[config.mk]
export PLATFORM = asap7
export DESIGN_NAME = move_checker_seq_flat
export DESIGN_NICKNAME = d
export VERILOG_FILES = /design/src/rtl/move_checker_seq_if.sv /design/src/rtl/move_checker_seq.sv /design/src/flat_wrapper.sv
export SDC_FILE = /design/constraint.sdc
export NUM_CORES = 1
export LEC_CHECK = 0
export BUFFER_PORTS_ARGS = -buffer_cell BUFx4_ASAP7_75t_R
export CAP_MARGIN = 20
export CORE_AREA = 1 1 11.5 11.7
export CORNER = TC
export CTS_CLUSTER_DIAMETER = 15
export CTS_CLUSTER_SIZE = 28
export DETAILED_ROUTE_END_ITERATION = 10
export DIE_AREA = 0 0 12.5 12.7
export GPL_ROUTABILITY_DRIVEN = 0
export GPL_TIMING_DRIVEN = 0
export PLACE_DENSITY = 0.72
export SYNTH_ARGS = -nofsm -noshare
export SYNTH_HDL_FRONTEND = slang
export SYNTH_SLANG_ARGS = --single-unit
[constraint.sdc]
# times in ps, capacitances in fF
create_clock -name clk -period 680 [get_ports clk]
set_input_delay 34 -clock clk [delete_from_list [all_inputs] [get_ports clk]]
set_output_delay 34 -clock clk [all_outputs]
set_load 3 [all_outputs]
[src/rtl/move_checker_seq_if.sv]
// Request, board-read and result signals of the sequential move checker.
// The slave modport is the checker; the master modport is its environment.
interface move_checker_seq_if #(
  parameter int unsigned COORD_W = 3,
  parameter int unsigned PIECE_W = 4
);
  logic                   req_valid;
  logic                   req_ready;
  logic [2*COORD_W-1:0]   req_start;
  logic [2*COORD_W-1:0]   req_end;
  logic [PIECE_W-1:0]     req_piece;
  logic                   rd_en;
  logic [2*COORD_W-1:0]   rd_addr;
  logic [PIECE_W-1:0]     rd_data;
  logic                   res_valid;
  logic                   res_ready;
  logic                   res_legal;
  logic [2:0]             res_reason;

  modport master (
    output req_valid, req_start, req_end, req_piece, rd_data, res_ready,
    input  req_ready, rd_en, rd_addr, res_valid, res_legal, res_reason
  );

  modport slave (
    input  req_valid, req_start, req_end, req_piece, rd_data, res_ready,
    output req_ready, rd_en, rd_addr, res_valid, res_legal, res_reason
  );
endinterface

[src/rtl/move_checker_seq.sv]
// Sequential move legality checker: classifies move geometry, walks the path one
// square per cycle through a synchronous board read port, then checks the destination.
module move_checker_seq #(
  parameter int unsigned COORD_W            = 3,
  parameter int unsigned PIECE_W            = 4,
  parameter bit          REJECT_OWN_CAPTURE = 1'b1
) (
  input logic             clk,
  input logic             reset,
  move_checker_seq_if.slave bus
);
  localparam logic [COORD_W-1:0] MaxCoord = '1;

  localparam logic [2:0] ReasonOk      = 3'd0;
  localparam logic [2:0] ReasonGeom    = 3'd1;
  localparam logic [2:0] ReasonBlocked = 3'd2;
  localparam logic [2:0] ReasonDest    = 3'd3;
  localparam logic [2:0] ReasonNull    = 3'd4;

  localparam logic [2:0] TypeNone   = 3'd0;
  localparam logic [2:0] TypePawn   = 3'd1;
  localparam logic [2:0] TypeKnight = 3'd2;
  localparam logic [2:0] TypeBishop = 3'd3;
  localparam logic [2:0] TypeRook   = 3'd4;
  localparam logic [2:0] TypeQueen  = 3'd5;
  localparam logic [2:0] TypeKing   = 3'd6;
  localparam logic [2:0] TypeBad    = 3'd7;

  typedef enum logic [2:0] {StIdle, StClassify, StWalk, StDest, StResult} state_e;

  state_e               state_q;
  logic [COORD_W-1:0]   sf_q, sr_q, ef_q, er_q;
  logic [PIECE_W-1:0]   piece_q;
  logic [COORD_W-1:0]   cur_f_q, cur_r_q, step_f_q, step_r_q, cnt_q;
  logic                 chk_q, dest_chk_q, pawn_q, diag_q;
  logic [2*COORD_W-1:0] last_addr_q;
  logic                 res_valid_q, res_legal_q;
  logic [2:0]           res_reason_q;

  logic [COORD_W-1:0]   dh, dv, dmax, step_f, step_r, home, n;
  logic [2:0]           ptype;
  logic                 white, is_null, fwd, straight, diag, rook_ok, bishop_ok, geom_ok;
  logic                 occupied, own, walk_hit, dest_ok, issue;
  logic                 unused_bits;

  // Move classification from the latched request.
  always_comb begin
    dh        = (ef_q > sf_q) ? ef_q - sf_q : sf_q - ef_q;
    dv        = (er_q > sr_q) ? er_q - sr_q : sr_q - er_q;
    dmax      = (dh > dv) ? dh : dv;
    step_f    = (ef_q > sf_q) ? COORD_W'(1) : ((ef_q < sf_q) ? MaxCoord : '0);
    step_r    = (er_q > sr_q) ? COORD_W'(1) : ((er_q < sr_q) ? MaxCoord : '0);
    ptype     = piece_q[2:0];
    white     = ~piece_q[PIECE_W-1];
    is_null   = ({er_q, ef_q} == {sr_q, sf_q}) || (ptype == TypeNone) || (ptype == TypeBad);
    fwd       = white ? (er_q > sr_q) : (er_q < sr_q);
    home      = white ? COORD_W'(1) : MaxCoord - COORD_W'(1);
    straight  = fwd && (dh == '0) &&
                ((dv == COORD_W'(1)) || ((dv == COORD_W'(2)) && (sr_q == home)));
    diag      = fwd && (dh == COORD_W'(1)) && (dv == COORD_W'(1));
    rook_ok   = (dh == '0) != (dv == '0);
    bishop_ok = (dh == dv);
    geom_ok   = 1'b0;
    n         = '0;
    case (ptype)
      TypePawn: begin
        geom_ok = straight || diag;
        n       = (straight && (dv == COORD_W'(2))) ? COORD_W'(1) : '0;
      end
      TypeKnight: geom_ok = ((dh == COORD_W'(1)) && (dv == COORD_W'(2))) ||
                            ((dh == COORD_W'(2)) && (dv == COORD_W'(1)));
      TypeBishop: begin
        geom_ok = bishop_ok;
        n       = dmax - COORD_W'(1);
      end
      TypeRook: begin
        geom_ok = rook_ok;
        n       = dmax - COORD_W'(1);
      end
      TypeQueen: begin
        geom_ok = rook_ok || bishop_ok;
        n       = dmax - COORD_W'(1);
      end
      TypeKing: geom_ok = (dmax == COORD_W'(1));
      default: ;
    endcase
  end

  // Board data checks; a blocking piece suppresses the read issued in the same cycle.
  always_comb begin
    occupied = (bus.rd_data[2:0] != TypeNone);
    own      = occupied && (bus.rd_data[PIECE_W-1] == piece_q[PIECE_W-1]);
    walk_hit = chk_q && occupied;
    if (pawn_q) begin
      dest_ok = diag_q ? (occupied && !own) : !occupied;
    end else begin
      dest_ok = !(REJECT_OWN_CAPTURE && own);
    end
    issue = ((state_q == StWalk) || ((state_q == StDest) && !dest_chk_q)) && !walk_hit;
  end

  assign unused_bits    = ^{bus.rd_data, piece_q};
  assign bus.rd_en      = issue;
  assign bus.rd_addr    = !issue ? last_addr_q :
                          (state_q == StDest) ? {er_q, ef_q} : {cur_r_q, cur_f_q};
  assign bus.req_ready  = (state_q == StIdle) && !reset;
  assign bus.res_valid  = res_valid_q;
  assign bus.res_legal  = res_legal_q;
  assign bus.res_reason = res_reason_q;

  always_ff @(posedge clk) begin
    if (reset) begin
      state_q      <= StIdle;
      sf_q         <= '0;
      sr_q         <= '0;
      ef_q         <= '0;
      er_q         <= '0;
      piece_q      <= '0;
      cur_f_q      <= '0;
      cur_r_q      <= '0;
      step_f_q     <= '0;
      step_r_q     <= '0;
      cnt_q        <= '0;
      chk_q        <= 1'b0;
      dest_chk_q   <= 1'b0;
      pawn_q       <= 1'b0;
      diag_q       <= 1'b0;
      last_addr_q  <= '0;
      res_valid_q  <= 1'b0;
      res_legal_q  <= 1'b0;
      res_reason_q <= ReasonOk;
    end else begin
      if (issue) last_addr_q <= bus.rd_addr;
      unique case (state_q)
        StIdle: begin
          if (bus.req_valid && bus.req_ready) begin
            {sr_q, sf_q} <= bus.req_start;
            {er_q, ef_q} <= bus.req_end;
            piece_q      <= bus.req_piece;
            state_q      <= StClassify;
          end
        end
        StClassify: begin
          pawn_q     <= (ptype == TypePawn);
          diag_q     <= diag;
          step_f_q   <= step_f;
          step_r_q   <= step_r;
          cur_f_q    <= sf_q + step_f;
          cur_r_q    <= sr_q + step_r;
          cnt_q      <= n;
          chk_q      <= 1'b0;
          dest_chk_q <= 1'b0;
          if (is_null || !geom_ok) begin
            res_valid_q  <= 1'b1;
            res_legal_q  <= 1'b0;
            res_reason_q <= is_null ? ReasonNull : ReasonGeom;
            state_q      <= StResult;
          end else begin
            state_q <= (n != '0) ? StWalk : StDest;
          end
        end
        StWalk: begin
          if (walk_hit) begin
            res_valid_q  <= 1'b1;
            res_legal_q  <= 1'b0;
            res_reason_q <= ReasonBlocked;
            state_q      <= StResult;
          end else begin
            cur_f_q <= cur_f_q + step_f_q;
            cur_r_q <= cur_r_q + step_r_q;
            cnt_q   <= cnt_q - COORD_W'(1);
            chk_q   <= 1'b1;
            if (cnt_q == COORD_W'(1)) state_q <= StDest;
          end
        end
        StDest: begin
          if (!dest_chk_q) begin
            if (walk_hit) begin
              res_valid_q  <= 1'b1;
              res_legal_q  <= 1'b0;
              res_reason_q <= ReasonBlocked;
              state_q      <= StResult;
            end else begin
              dest_chk_q <= 1'b1;
              chk_q      <= 1'b0;
            end
          end else begin
            res_valid_q  <= 1'b1;
            res_legal_q  <= dest_ok;
            res_reason_q <= dest_ok ? ReasonOk : ReasonDest;
            state_q      <= StResult;
          end
        end
        StResult: begin
          if (bus.res_ready) begin
            res_valid_q <= 1'b0;
            state_q     <= StIdle;
          end
        end
        default: state_q <= StIdle;
      endcase
    end
  end
endmodule

[src/flat_wrapper.sv]
// flat-port wrapper written by rule: the top's interface ports become plain ports
module move_checker_seq_flat 
#(
  parameter int unsigned COORD_W            = 3,
  parameter int unsigned PIECE_W            = 4,
  parameter bit          REJECT_OWN_CAPTURE = 1'b1
)
  (clk, reset, bus_req_valid, bus_req_start, bus_req_end, bus_req_piece, bus_rd_data, bus_res_ready, bus_req_ready, bus_rd_en, bus_rd_addr, bus_res_valid, bus_res_legal, bus_res_reason);
  move_checker_seq_if #(.COORD_W(COORD_W), .PIECE_W(PIECE_W)) bus_i ();
  input logic clk;
  input logic reset;
  input wire logic [$bits(bus_i.req_valid)-1:0] bus_req_valid;
  input wire logic [$bits(bus_i.req_start)-1:0] bus_req_start;
  input wire logic [$bits(bus_i.req_end)-1:0] bus_req_end;
  input wire logic [$bits(bus_i.req_piece)-1:0] bus_req_piece;
  input wire logic [$bits(bus_i.rd_data)-1:0] bus_rd_data;
  input wire logic [$bits(bus_i.res_ready)-1:0] bus_res_ready;
  output wire logic [$bits(bus_i.req_ready)-1:0] bus_req_ready;
  output wire logic [$bits(bus_i.rd_en)-1:0] bus_rd_en;
  output wire logic [$bits(bus_i.rd_addr)-1:0] bus_rd_addr;
  output wire logic [$bits(bus_i.res_valid)-1:0] bus_res_valid;
  output wire logic [$bits(bus_i.res_legal)-1:0] bus_res_legal;
  output wire logic [$bits(bus_i.res_reason)-1:0] bus_res_reason;
  assign bus_i.req_valid = bus_req_valid;
  assign bus_i.req_start = bus_req_start;
  assign bus_i.req_end = bus_req_end;
  assign bus_i.req_piece = bus_req_piece;
  assign bus_i.rd_data = bus_rd_data;
  assign bus_i.res_ready = bus_res_ready;
  assign bus_req_ready = bus_i.req_ready;
  assign bus_rd_en = bus_i.rd_en;
  assign bus_rd_addr = bus_i.rd_addr;
  assign bus_res_valid = bus_i.res_valid;
  assign bus_res_legal = bus_i.res_legal;
  assign bus_res_reason = bus_i.res_reason;
  move_checker_seq #(.COORD_W(COORD_W), .PIECE_W(PIECE_W), .REJECT_OWN_CAPTURE(REJECT_OWN_CAPTURE)) u_core (.clk(clk), .reset(reset), .bus(bus_i));
endmodule
==> summary.md, run 1 <==
| Metric | Value |
|---|---|
| CP max FO | `9` |
| Top Registers | `u_core.last_addr_q: 6 flops, u_core.piece_q: 4 flops` |
| Cell total after placement | `around 540` |
| Worst-Skew Late Latency | `58 ps` |
| Sw Ratio | `approximately 43%` |
| Required @ worst endpoint | `between 700 and 800 ps` |
| DP HPWL | `814 um` |
| Finished Layout Cells | `about 570` |
| Vias | `around 3800` |
| Largest net degree at the start of global routing | `15` |
| Synth-to-layout area growth | `15.6%` |
| Share of the yosys chip area belonging to registers | `26.2%` |
| Clock transition at path regs | `46 ps` |
| Setup bufs post-CTS | `0` |
| Starting Density | `between 40% and 50%` |
| I/O pin total | `37` |
| Vias in the first global route | `3750` |
| Die W | `about 13 um` |
| CTS tree | `built` |
| Final ANT Viol Nets | `0` |
| Comb power frac | `~70%` |
| P_int | `around 370 uW` |
| Crit path arrival time | `574 ps` |
| Yosys warnings | `1` |
| Crit path top cell by count | `OA211x2` |
| Synthesized cell area | `approximately 52 um2` |
| Unique cell type count in the Yosys netlist | `42` |
| Peak supply drop | `approximately 0.0038 V` |
| Placed cell areas | `just under 60 um2` |
| CTS Root Cell | `BUFx2` |
| Max Used Layer | `M5` |
| Worst-path cell chain | `INVx2 > OR2x2 > BUFx3 > FAx1 > AND2x2 > OA211x2 > OR5x1 > OA211x2 > OA211x2 > OA211x2 > BUFx6f > AO21x1 > AOI21x1` |
| Switch Pwr | `279 uW` |
| Crit path largest cell delay | `between 70 and 80 ps` |
| Max-cap violations | `0` |
| Mapped Cells | `between 400 and 500` |
| M2 Wirelength | `396 um` |
| Num CTS Buffers | `5` |
| Syn nets | `458` |
| PD cells | `about 11000 nW/um2` |
| Hold buffers post-CTS | `16` |
| Startpoint type of the worst setup path | `flip-flop` |
| Total Wirelength | `between 1 and 1.5 mm` |
| Core area | `110 um2` |
| Worst Tran Pin Value | `about 83 ps` |
| Slowest CP cell | `DFFHQNx1` |
| GRT Total Usage | `slightly above 8%` |
| RSZ-0062 raised after global routing | `false` |
| Largest register FFs | `6` |
| Drt wl/cell | `1.78 um` |
| Count of buffers from port buffering | `36` |
| # H-tree levels | `2` |
| Drt initial violations | `80` |
| Synth area leaders | `DFFHQNx1 (26%), OA21x2 (9.0%), NAND2x1 (6.4%)` |
| Flop pwr share | `23.5%` |
| Clock Sinks | `47` |
| Share of the synthesized area in the top cell type | `26.2%` |
| Pwr Total | `651 uW` |
| Nets@finish | `517` |
| Cts repair resizes | `0` |
| Largest Register | `u_core.last_addr_q` |
| Clock power share | `~8.4%` |
| Drt first pass iters | `4` |
| Share of layout cells above drive strength 1 | `between 40% and 50%` |
| M4 wire length | `86 um` |
| N_diodes | `0` |
| Vias per cell | `just under 7` |
| Final hold vios | `0` |
| Global-route wire length before repair | `1.69 mm` |
| Finished layout cell area | `approximately 60 um2` |
| Yosys reg bits | `between 40 and 50` |
| Post-synth top area cell | `DFFHQNx1` |
| DIE HEIGHT | `roughly 13 um` |
| Max Freq | `~1900 MHz` |
| M3 wire len | `513 um` |
| Rows | `39` |
| Mean Syn Cell Area | `between 0.1 and 0.15 um2` |
| Max clock buf depth | `2` |
| Setup TNS Final | `0 ps` |
| Layout Skew | `~6.7 ps` |
| CP Capture Type | `flip-flop` |
| Final Max Tran Viols | `0` |
| Setup violators final | `0` |
| Tcrit/Tclk final | `roughly four fifths` |
| Worst min-delay path class | `in2reg` |
| DRC | `0` |
| Status | `completed` |
| Fin crit period | `around 530 ps` |
| WHS | `14.8 ps` |
| Lkg Pwr | `~0.055 uW` |
| Die area | `roughly 160 um2` |
| Kind of critical path | `reg2reg` |
| Grt ovf | `0` |
| Max-slew headroom | `between 70% and 80%` |
-- kinds of logic after synthesis --
kind of cell	share of synthesized area [%]
adders and majority gates	3.09
and+or+nand+nor	24.7
xor gates and xnor gates	6.16
DFF	26.2
buffers and inverters	7.25
AOI/OAI and AO/OA	32.6
-- layout by cell type, fill, tap and decap left out, drive strengths merged --
master,netlist,routed
OR5,2,2
NAND3,3,3
XNOR2,15,15
AOI211,5,5
AO32,2,2
AO22,2,2
INV,36,36
NAND2,40,40
OR4,4,4
XOR2,5,5
FA,6,6
OA21,46,46
OA22,2,2
NOR2,18,18
OA33,1,1
AND3,8,8
OA211,22,22
AO21,28,28
MAJ,3,3
AOI21,14,14
AO221,4,4
DFFHQN,47,47
NOR3,1,1
AND5,1,1
AO211,1,1
AND4,9,9
OR3,15,15
OAI21,26,26
AND2,22,22
OR2,16,16
BUF,24,84
-- path summary, 6_finish.rpt --
check        slack, ps  depth (start not counted)                  endpoint             start
max reg2reg        148                         13  u_core.bus.res_reason[0]    u_core.ef_q[0]
max                148                         13  u_core.bus.res_reason[0]    u_core.ef_q[0]
min                 15                          3         u_core.piece_q[3]  bus_req_piece[3]
min reg2reg         58                          1             u_core.pawn_q     u_core.pawn_q
-- layout make-up --
type,instances,area (um2)
Fill cell,590,49.3
Multi-Input combinational cell,321,34.8
Sequential cell,47,13.7
Timing Repair Buffer,52,4.84
Tap cell,78,2.27
Buffer,24,2.03
Inverter,36,1.76
Clock buffer,8,1.04
-- critical path: cells and delay by family (launching register included) --
kind | cells | cell delay [ps]
adders and majority gates | 1 | 72
buffers and inverters | 3 | 66
AOI/OAI and AO/OA | 6 | 182
and+or+nand+nor | 3 | 119
DFF | 1 | 74
-- cell usage after synthesis, drive strengths merged --
cell,number
AND4,9
XOR2,5
AOI211,5
OA211,22
AO21,28
OR2,16
AO211,1
OR3,15
OA21,46
AO32,2
FA,6
AO221,4
NOR2,18
AND5,1
DFFHQN,47
AND3,8
NOR3,1
AND2,22
NAND3,3
OR4,4
INV,36
OA33,1
AOI21,14
BUF,24
NAND2,40
MAJ,3
OA22,2
AO22,2
OR5,2
OAI21,26
XNOR2,15
-- through the flow --
step / setup WS (ps) / util, %
2_1_floorplan: 188 / -
3_3_place_gp: 158 / 53.1
3_5_place_dp: 154 / 53.1
4_1_cts: 149 / 55.1
5_1_grt: 131 / 55.1
6_report: 148 / 55.1
-- power groups by stage --
stage               clock, uW  combinational, uW  sequential, uW
floorplan                   0                395             153
global placement            0                438             157
detailed placement          0                442             158
CTS                      55.4                444             153
global route             57.5                465             155
finish                   54.8                444             153
-- metal layers --
layer  track usage (%)  up-vias
M7                   0        -
M6                   0        0
M5                1.31        0
M4                2.13       13
M3                17.3      180
M2                18.4     2052
M1                   -     1592
(Power assumes the default switching activity.)
==> run 2, diff against run 1 <==
==> constraint.sdc (replaced) <==
# times in ps, capacitances in fF
create_clock -name clk -period 520 [get_ports clk]
set_input_delay 26 -clock clk [delete_from_list [all_inputs] [get_ports clk]]
set_output_delay 26 -clock clk [all_outputs]
set_load 3 [all_outputs]
==> summary.md, run 2 (synthesis results as in run 1) <==
| Metric | Value |
|---|---|
| Rows | `39` |
| Finished Layout Cells | `between 500 and 600` |
| Total Wirelength | `~1 mm` |
| M4 wire length | `roughly 74 um` |
| Largest net degree at the start of global routing | `15` |
| Largest register FFs | `6` |
| Max Freq | `between 1500 and 2000 MHz` |
| M2 Wirelength | `just over 400 um` |
| Final Max Tran Viols | `0` |
| Commonest cells after routing, fill and taps aside | `OA21x2 (46), DFFHQNx1 (46), BUFx2 (38)` |
| Setup TNS Final | `0 ps` |
| M3 wire len | `527 um` |
| Top Registers | `u_core.last_addr_q: 6 flops, u_core.piece_q: 4 flops` |
| DRC | `0` |
| Worst-Skew Late Latency | `58 ps` |
| Drt initial violations | `between 80 and 90` |
| Clock Sinks | `47` |
| Vias per cell | `6.81` |
| Vias in the first global route | `approximately 3800` |
| CTS tree | `built` |
| Max-cap violations | `0` |
| Required @ worst endpoint | `562 ps` |
| Share of layout cells above drive strength 1 | `a little under half` |
| CTS Root Cell | `BUFx2` |
| DP HPWL | `814 um` |
| Area occupied by multi-input gates | `approximately 35 um2` |
| DIE HEIGHT | `roughly 13 um` |
| CP Capture Type | `flip-flop` |
| Die W | `12.5 um` |
| Core area | `~110 um2` |
| CP max FO | `9` |
| Worst Tran Pin Value | `~85 ps` |
| Tcrit/Tclk final | `between 90% and 100%` |
| Reg area | `approximately 14 um2` |
| I/O pin total | `37` |
| Clock transition at path regs | `46 ps` |
| Cell total after placement | `around 540` |
| Global-route wire length before repair | `around 1.7 mm` |
| Max-slew headroom | `73.5%` |
| Fin crit period | `504 ps` |
| RSZ-0062 raised after global routing | `false` |
| Status | `completed` |
| WHS | `a little under 7 ps` |
| Starting Density | `between 40% and 50%` |
| N_diodes | `0` |
| Lkg Pwr | `between 0.05 and 0.06 uW` |
| Worst min-delay path class | `in2reg` |
| Drt first pass iters | `4` |
| # H-tree levels | `2` |
| Setup violators final | `0` |
| Die area | `approximately 160 um2` |
| Layout Skew | `about 7 ps` |
| Critical path launch point | `u_core.ef_q[0]` |
| Nets@finish | `roughly 530` |
| Kind of critical path | `reg2reg` |
| PD cells | `roughly 14000 nW/um2` |
| Crit path arrival time | `546 ps` |
| Startpoint type of the worst setup path | `flip-flop` |
| Final ANT Viol Nets | `0` |
| Synth-to-layout area growth | `17.2%` |
| Grt ovf | `0` |
| Largest Register | `u_core.last_addr_q` |
| Worst r2r src | `u_core.ef_q[0]` |
| GRT Total Usage | `slightly above 8%` |
| Num CTS Buffers | `5` |
| Vias | `3917` |
| Hold Path Origin | `bus_req_piece[3]` |
| Final hold vios | `0` |
| Drt wl/cell | `between 1.5 and 2 um` |
| Max clock buf depth | `2` |
| Count of buffers from port buffering | `36` |
| Peak supply drop | `between 0.004 and 0.005 V` |
| # fillers | `~580` |
## run 2: cell count changes in the layout (fill, tap and decap cells not counted)
cell / delta
BUFx3: +9
DFFHQNx1: -1
DFFHQNx2: +1
NAND2x1: -1
NAND2x2: +1
## run 2: final cells by class
| cell class | count | share of cell area [%] |
|---|---|---|
| multi-input combinational | 321 | 56.9 |
| sequential | 47 | 22.4 |
| timing repair buffer | 61 | 9.18 |
| tap | 78 | 3.71 |
| buffer | 24 | 3.30 |
| inverter | 36 | 2.88 |
| clock buffer | 8 | 1.69 |
## run 2: metrics by stage
step / setup slack [ps] / util (%) / instance area [um2] / total power, uW
6_report: 15.9 / 55.9 / 61.3 / 870
3_5_place_dp: -6.17 / 53.1 / 58.3 / 785
5_1_grt: 0.540 / 55.9 / 61.3 / 904
3_3_place_gp: -1.68 / 53.1 / 58.3 / 778
4_1_cts: 7.19 / 55.3 / 60.6 / 858
2_1_floorplan: 28.3 / - / 52.3 / 717
## run 2: worst paths after layout
path | slack (ps) | endpoint | cells past startpoint
max | 16 | u_core.bus.res_reason[0] | 14
min | 7 | u_core.piece_q[3] | 3
max reg2reg | 16 | u_core.bus.res_reason[0] | 14
min reg2reg | 58 | u_core.pawn_q | 1
## run 2: timing repair
action                                  in CTS  in global routing
pin swaps                                    1                  3
hold endpoints to repair                    16                  0
hold buffers                                16                  0
endpoints found under the setup margin       6                  6
gates resized for setup                      0                  2
setup buffers                                2                  7
## run 2: power breakdown
group	internal, uW	leakage [uW]	switching [uW]	total (uW)
Combinational	303	0.0445	296	599
Sequential	162	0.0106	37.9	200
Clock	35.8	0.00133	36.1	71.9
## run 2: per-layer routing
metal	vias to the layer above	GRT usage (%)	share of wire (%)
M1	1610	-	-
M2	2140	18.3	40
M3	154	17.3	52
M4	13	2.13	7.2
M5	0	1.31	1.1
M6	0	0	0
M7	-	0	0
## run 2: worst max-delay path, cell delays in order (launching register included)
cell	delay, ps
DFFHQNx1	72
INVx2	18
OR2x2	26
BUFx3	23
FAx1	45
BUFx3	25
AND2x2	27
OA211x2	33
OR5x1	46
OA211x2	37
OA211x2	42
OA211x2	35
BUFx6f	23
AO21x1	23
AOI21x1	12
==> run 3, diff against run 2 <==
--- a/config.mk
+++ b/config.mk
@@ -7,15 +7,15 @@
 export LEC_CHECK = 0
 export BUFFER_PORTS_ARGS = -buffer_cell BUFx4_ASAP7_75t_R
 export CAP_MARGIN = 20
-export CORE_AREA = 1 1 11.5 11.7
+export CORE_AREA = 1 1 10.5 10.7
 export CORNER = TC
 export CTS_CLUSTER_DIAMETER = 15
 export CTS_CLUSTER_SIZE = 28
 export DETAILED_ROUTE_END_ITERATION = 10
-export DIE_AREA = 0 0 12.5 12.7
+export DIE_AREA = 0 0 11.5 11.7
 export GPL_ROUTABILITY_DRIVEN = 0
 export GPL_TIMING_DRIVEN = 0
-export PLACE_DENSITY = 0.72
+export PLACE_DENSITY = 0.84
 export SYNTH_ARGS = -nofsm -noshare
 export SYNTH_HDL_FRONTEND = slang
 export SYNTH_SLANG_ARGS = --single-unit
==> summary.md, run 3 (synthesis results as in run 1) <==
| Metric | Value |
|---|---|
| Max-cap violations | `0` |
| Clock transition at path regs | `49 ps` |
| Total Wirelength | `about 1.0 mm` |
| Startpoint type of the worst setup path | `flip-flop` |
| Commonest cells after routing, fill and taps aside | `DFFHQNx1 (47), OA21x2 (46), BUFx2 (42)` |
| Grt ovf | `0` |
| Max Used Layer | `M5` |
| Max-slew headroom | `roughly 74%` |
| Slowest CP cell | `DFFHQNx1` |
| Crit path top cell by count | `OA211x2` |
| M2 Wirelength | `between 300 and 400 um` |
| M4 wire length | `79 um` |
| Vias | `about 4000` |
| CTS Root Cell | `BUFx2` |
| Crit path arrival time | `552 ps` |
| CP Capture Type | `flip-flop` |
| Max clock buf depth | `2` |
| Final core occ | `68.9%` |
| Synth-to-layout area growth | `17.7%` |
| Max Freq | `a little under 2000 MHz` |
| Die area | `135 um2` |
| PD cells | `14300 nW/um2` |
| Required @ worst endpoint | `between 500 and 600 ps` |
| Vias per cell | `between 6 and 7` |
| Drt first pass iters | `4` |
| Status | `completed` |
| CP max FO | `9` |
| CTS tree | `built` |
| WHS | `between 3 and 4 ps` |
| I/O pin total | `37` |
| Most common cell after layout, fill and taps aside | `DFFHQNx1` |
| Tcrit/Tclk final | `between 90% and 100%` |
| Num CTS Buffers | `5` |
| Core area | `~89 um2` |
| Finished Layout Cells | `~570` |
| Worst-Skew Late Latency | `between 60 and 70 ps` |
| Top Registers | `u_core.last_addr_q: 6 flops, u_core.piece_q: 4 flops` |
| Largest register FFs | `6` |
| Global-route wire length before repair | `~1.7 mm` |
| DIE HEIGHT | `roughly 12 um` |
| Fin crit period | `510 ps` |
| Clock Sinks | `47` |
| DP HPWL | `about 800 um` |
| GRT Total Usage | `under 10%` |
| Setup violators final | `0` |
| # fillers | `between 400 and 500` |
| Drt initial violations | `roughly 120` |
| Peak supply drop | `between 0.004 and 0.005 V` |
| Crit path largest cell delay | `about 75 ps` |
| Worst-path cell chain | `INVx2 > OR2x2 > BUFx3 > FAx1 > AND2x2 > OA211x2 > OR5x1 > OA211x2 > OA211x2 > OA211x2 > BUFx6f > OR2x2 > AOI21x1` |
| Lkg Pwr | `between 0.05 and 0.06 uW` |
| RSZ-0062 raised after global routing | `false` |
| Largest net degree at the start of global routing | `16` |
| Drt wl/cell | `1.81 um` |
| Final hold vios | `0` |
| Die W | `roughly 12 um` |
| Final ANT Viol Nets | `0` |
| DRC | `0` |
| Cell family with most CP delay | `compound AO/OA/AOI/OAI gates` |
| Cell total after placement | `534` |
| Largest Register | `u_core.last_addr_q` |
| Share of layout cells above drive strength 1 | `~48%` |
| Layout Skew | `8.06 ps` |
| Final Max Tran Viols | `0` |
| N_diodes | `0` |
| Cts repair resizes | `0` |
| Crit path buf inv count | `3` |
| Rows | `35` |
| M3 wire len | `roughly 540 um` |
| Nets@finish | `about 530` |
| Kind of critical path | `reg2reg` |
| Vias in the first global route | `roughly 3700` |
| Worst min-delay path class | `in2reg` |
| # H-tree levels | `2` |
| Worst Tran Pin Value | `84.0 ps` |
| Starting Density | `around 59%` |
| Count of buffers from port buffering | `36` |
[run 3: stage by stage]
stage | total power (uW) | worst slack (ps) | setup TNS, ps | area (um2)
2_1_floorplan | 717 | 28.3 | 0 | 52.3
3_3_place_gp | 774 | 1.66 | 0 | 58.0
3_5_place_dp | 782 | -5.17 | -9.03 | 58.0
4_1_cts | 856 | 5.00 | 0 | 60.4
5_1_grt | 912 | 2.04 | 0 | 61.6
6_report | 879 | 10.3 | 0 | 61.6
[run 3: worst paths after layout]
kind                                        from              endpoint  slack [ps]  cells past startpoint
worst max-delay path              u_core.ef_q[0]  u_core.bus.res_valid          10                     13
worst min register to register     u_core.pawn_q         u_core.pawn_q          60                      1
worst min-delay path            bus_req_piece[2]     u_core.piece_q[2]           4                      3
worst max register to register    u_core.ef_q[0]  u_core.bus.res_valid          10                     13
[run 3: area by class of cell]
| type | count | area [um2] | area share (%) |
|---|---|---|---|
| Inverter | 36 | 1.76 | 2.87 |
| Multi-Input combinational cell | 321 | 34.8 | 56.6 |
| Tap cell | 70 | 2.04 | 3.32 |
| Timing Repair Buffer | 68 | 6.18 | 10.0 |
| Sequential cell | 47 | 13.7 | 22.3 |
| Clock buffer | 7 | 0.919 | 1.49 |
| Buffer | 24 | 2.03 | 3.29 |
| Clock inverter | 1 | 0.102 | 0.166 |
[run 3: timing repair]
action / CTS / global route
endpoints found under the hold margin: 16 / 4
cloned: 0 / 0
setup buffers: 2 / 10
endpoints found under the setup margin: 6 / 6
pin swaps: 1 / 6
hold buffers: 16 / 4
[run 3: where the power goes]
part,internal (uW),switching [uW],total (uW)
sequential,161,38.0,199
combinational,310,297,608
clock,33.6,37.9,71.6
[run 3: routing by layer]
layer  vias to the layer above  track usage, %
M1                        1624               -
M2                        2191            20.7
M3                         163            20.7
M4                          27            2.50
M5                           0            2.23
M6                           0               0
M7                           -               0
[run 3: worst min-delay path, cell delays in order]
cell and delay, ps:
BUFx2 15, BUFx4 24, OA21x2 23
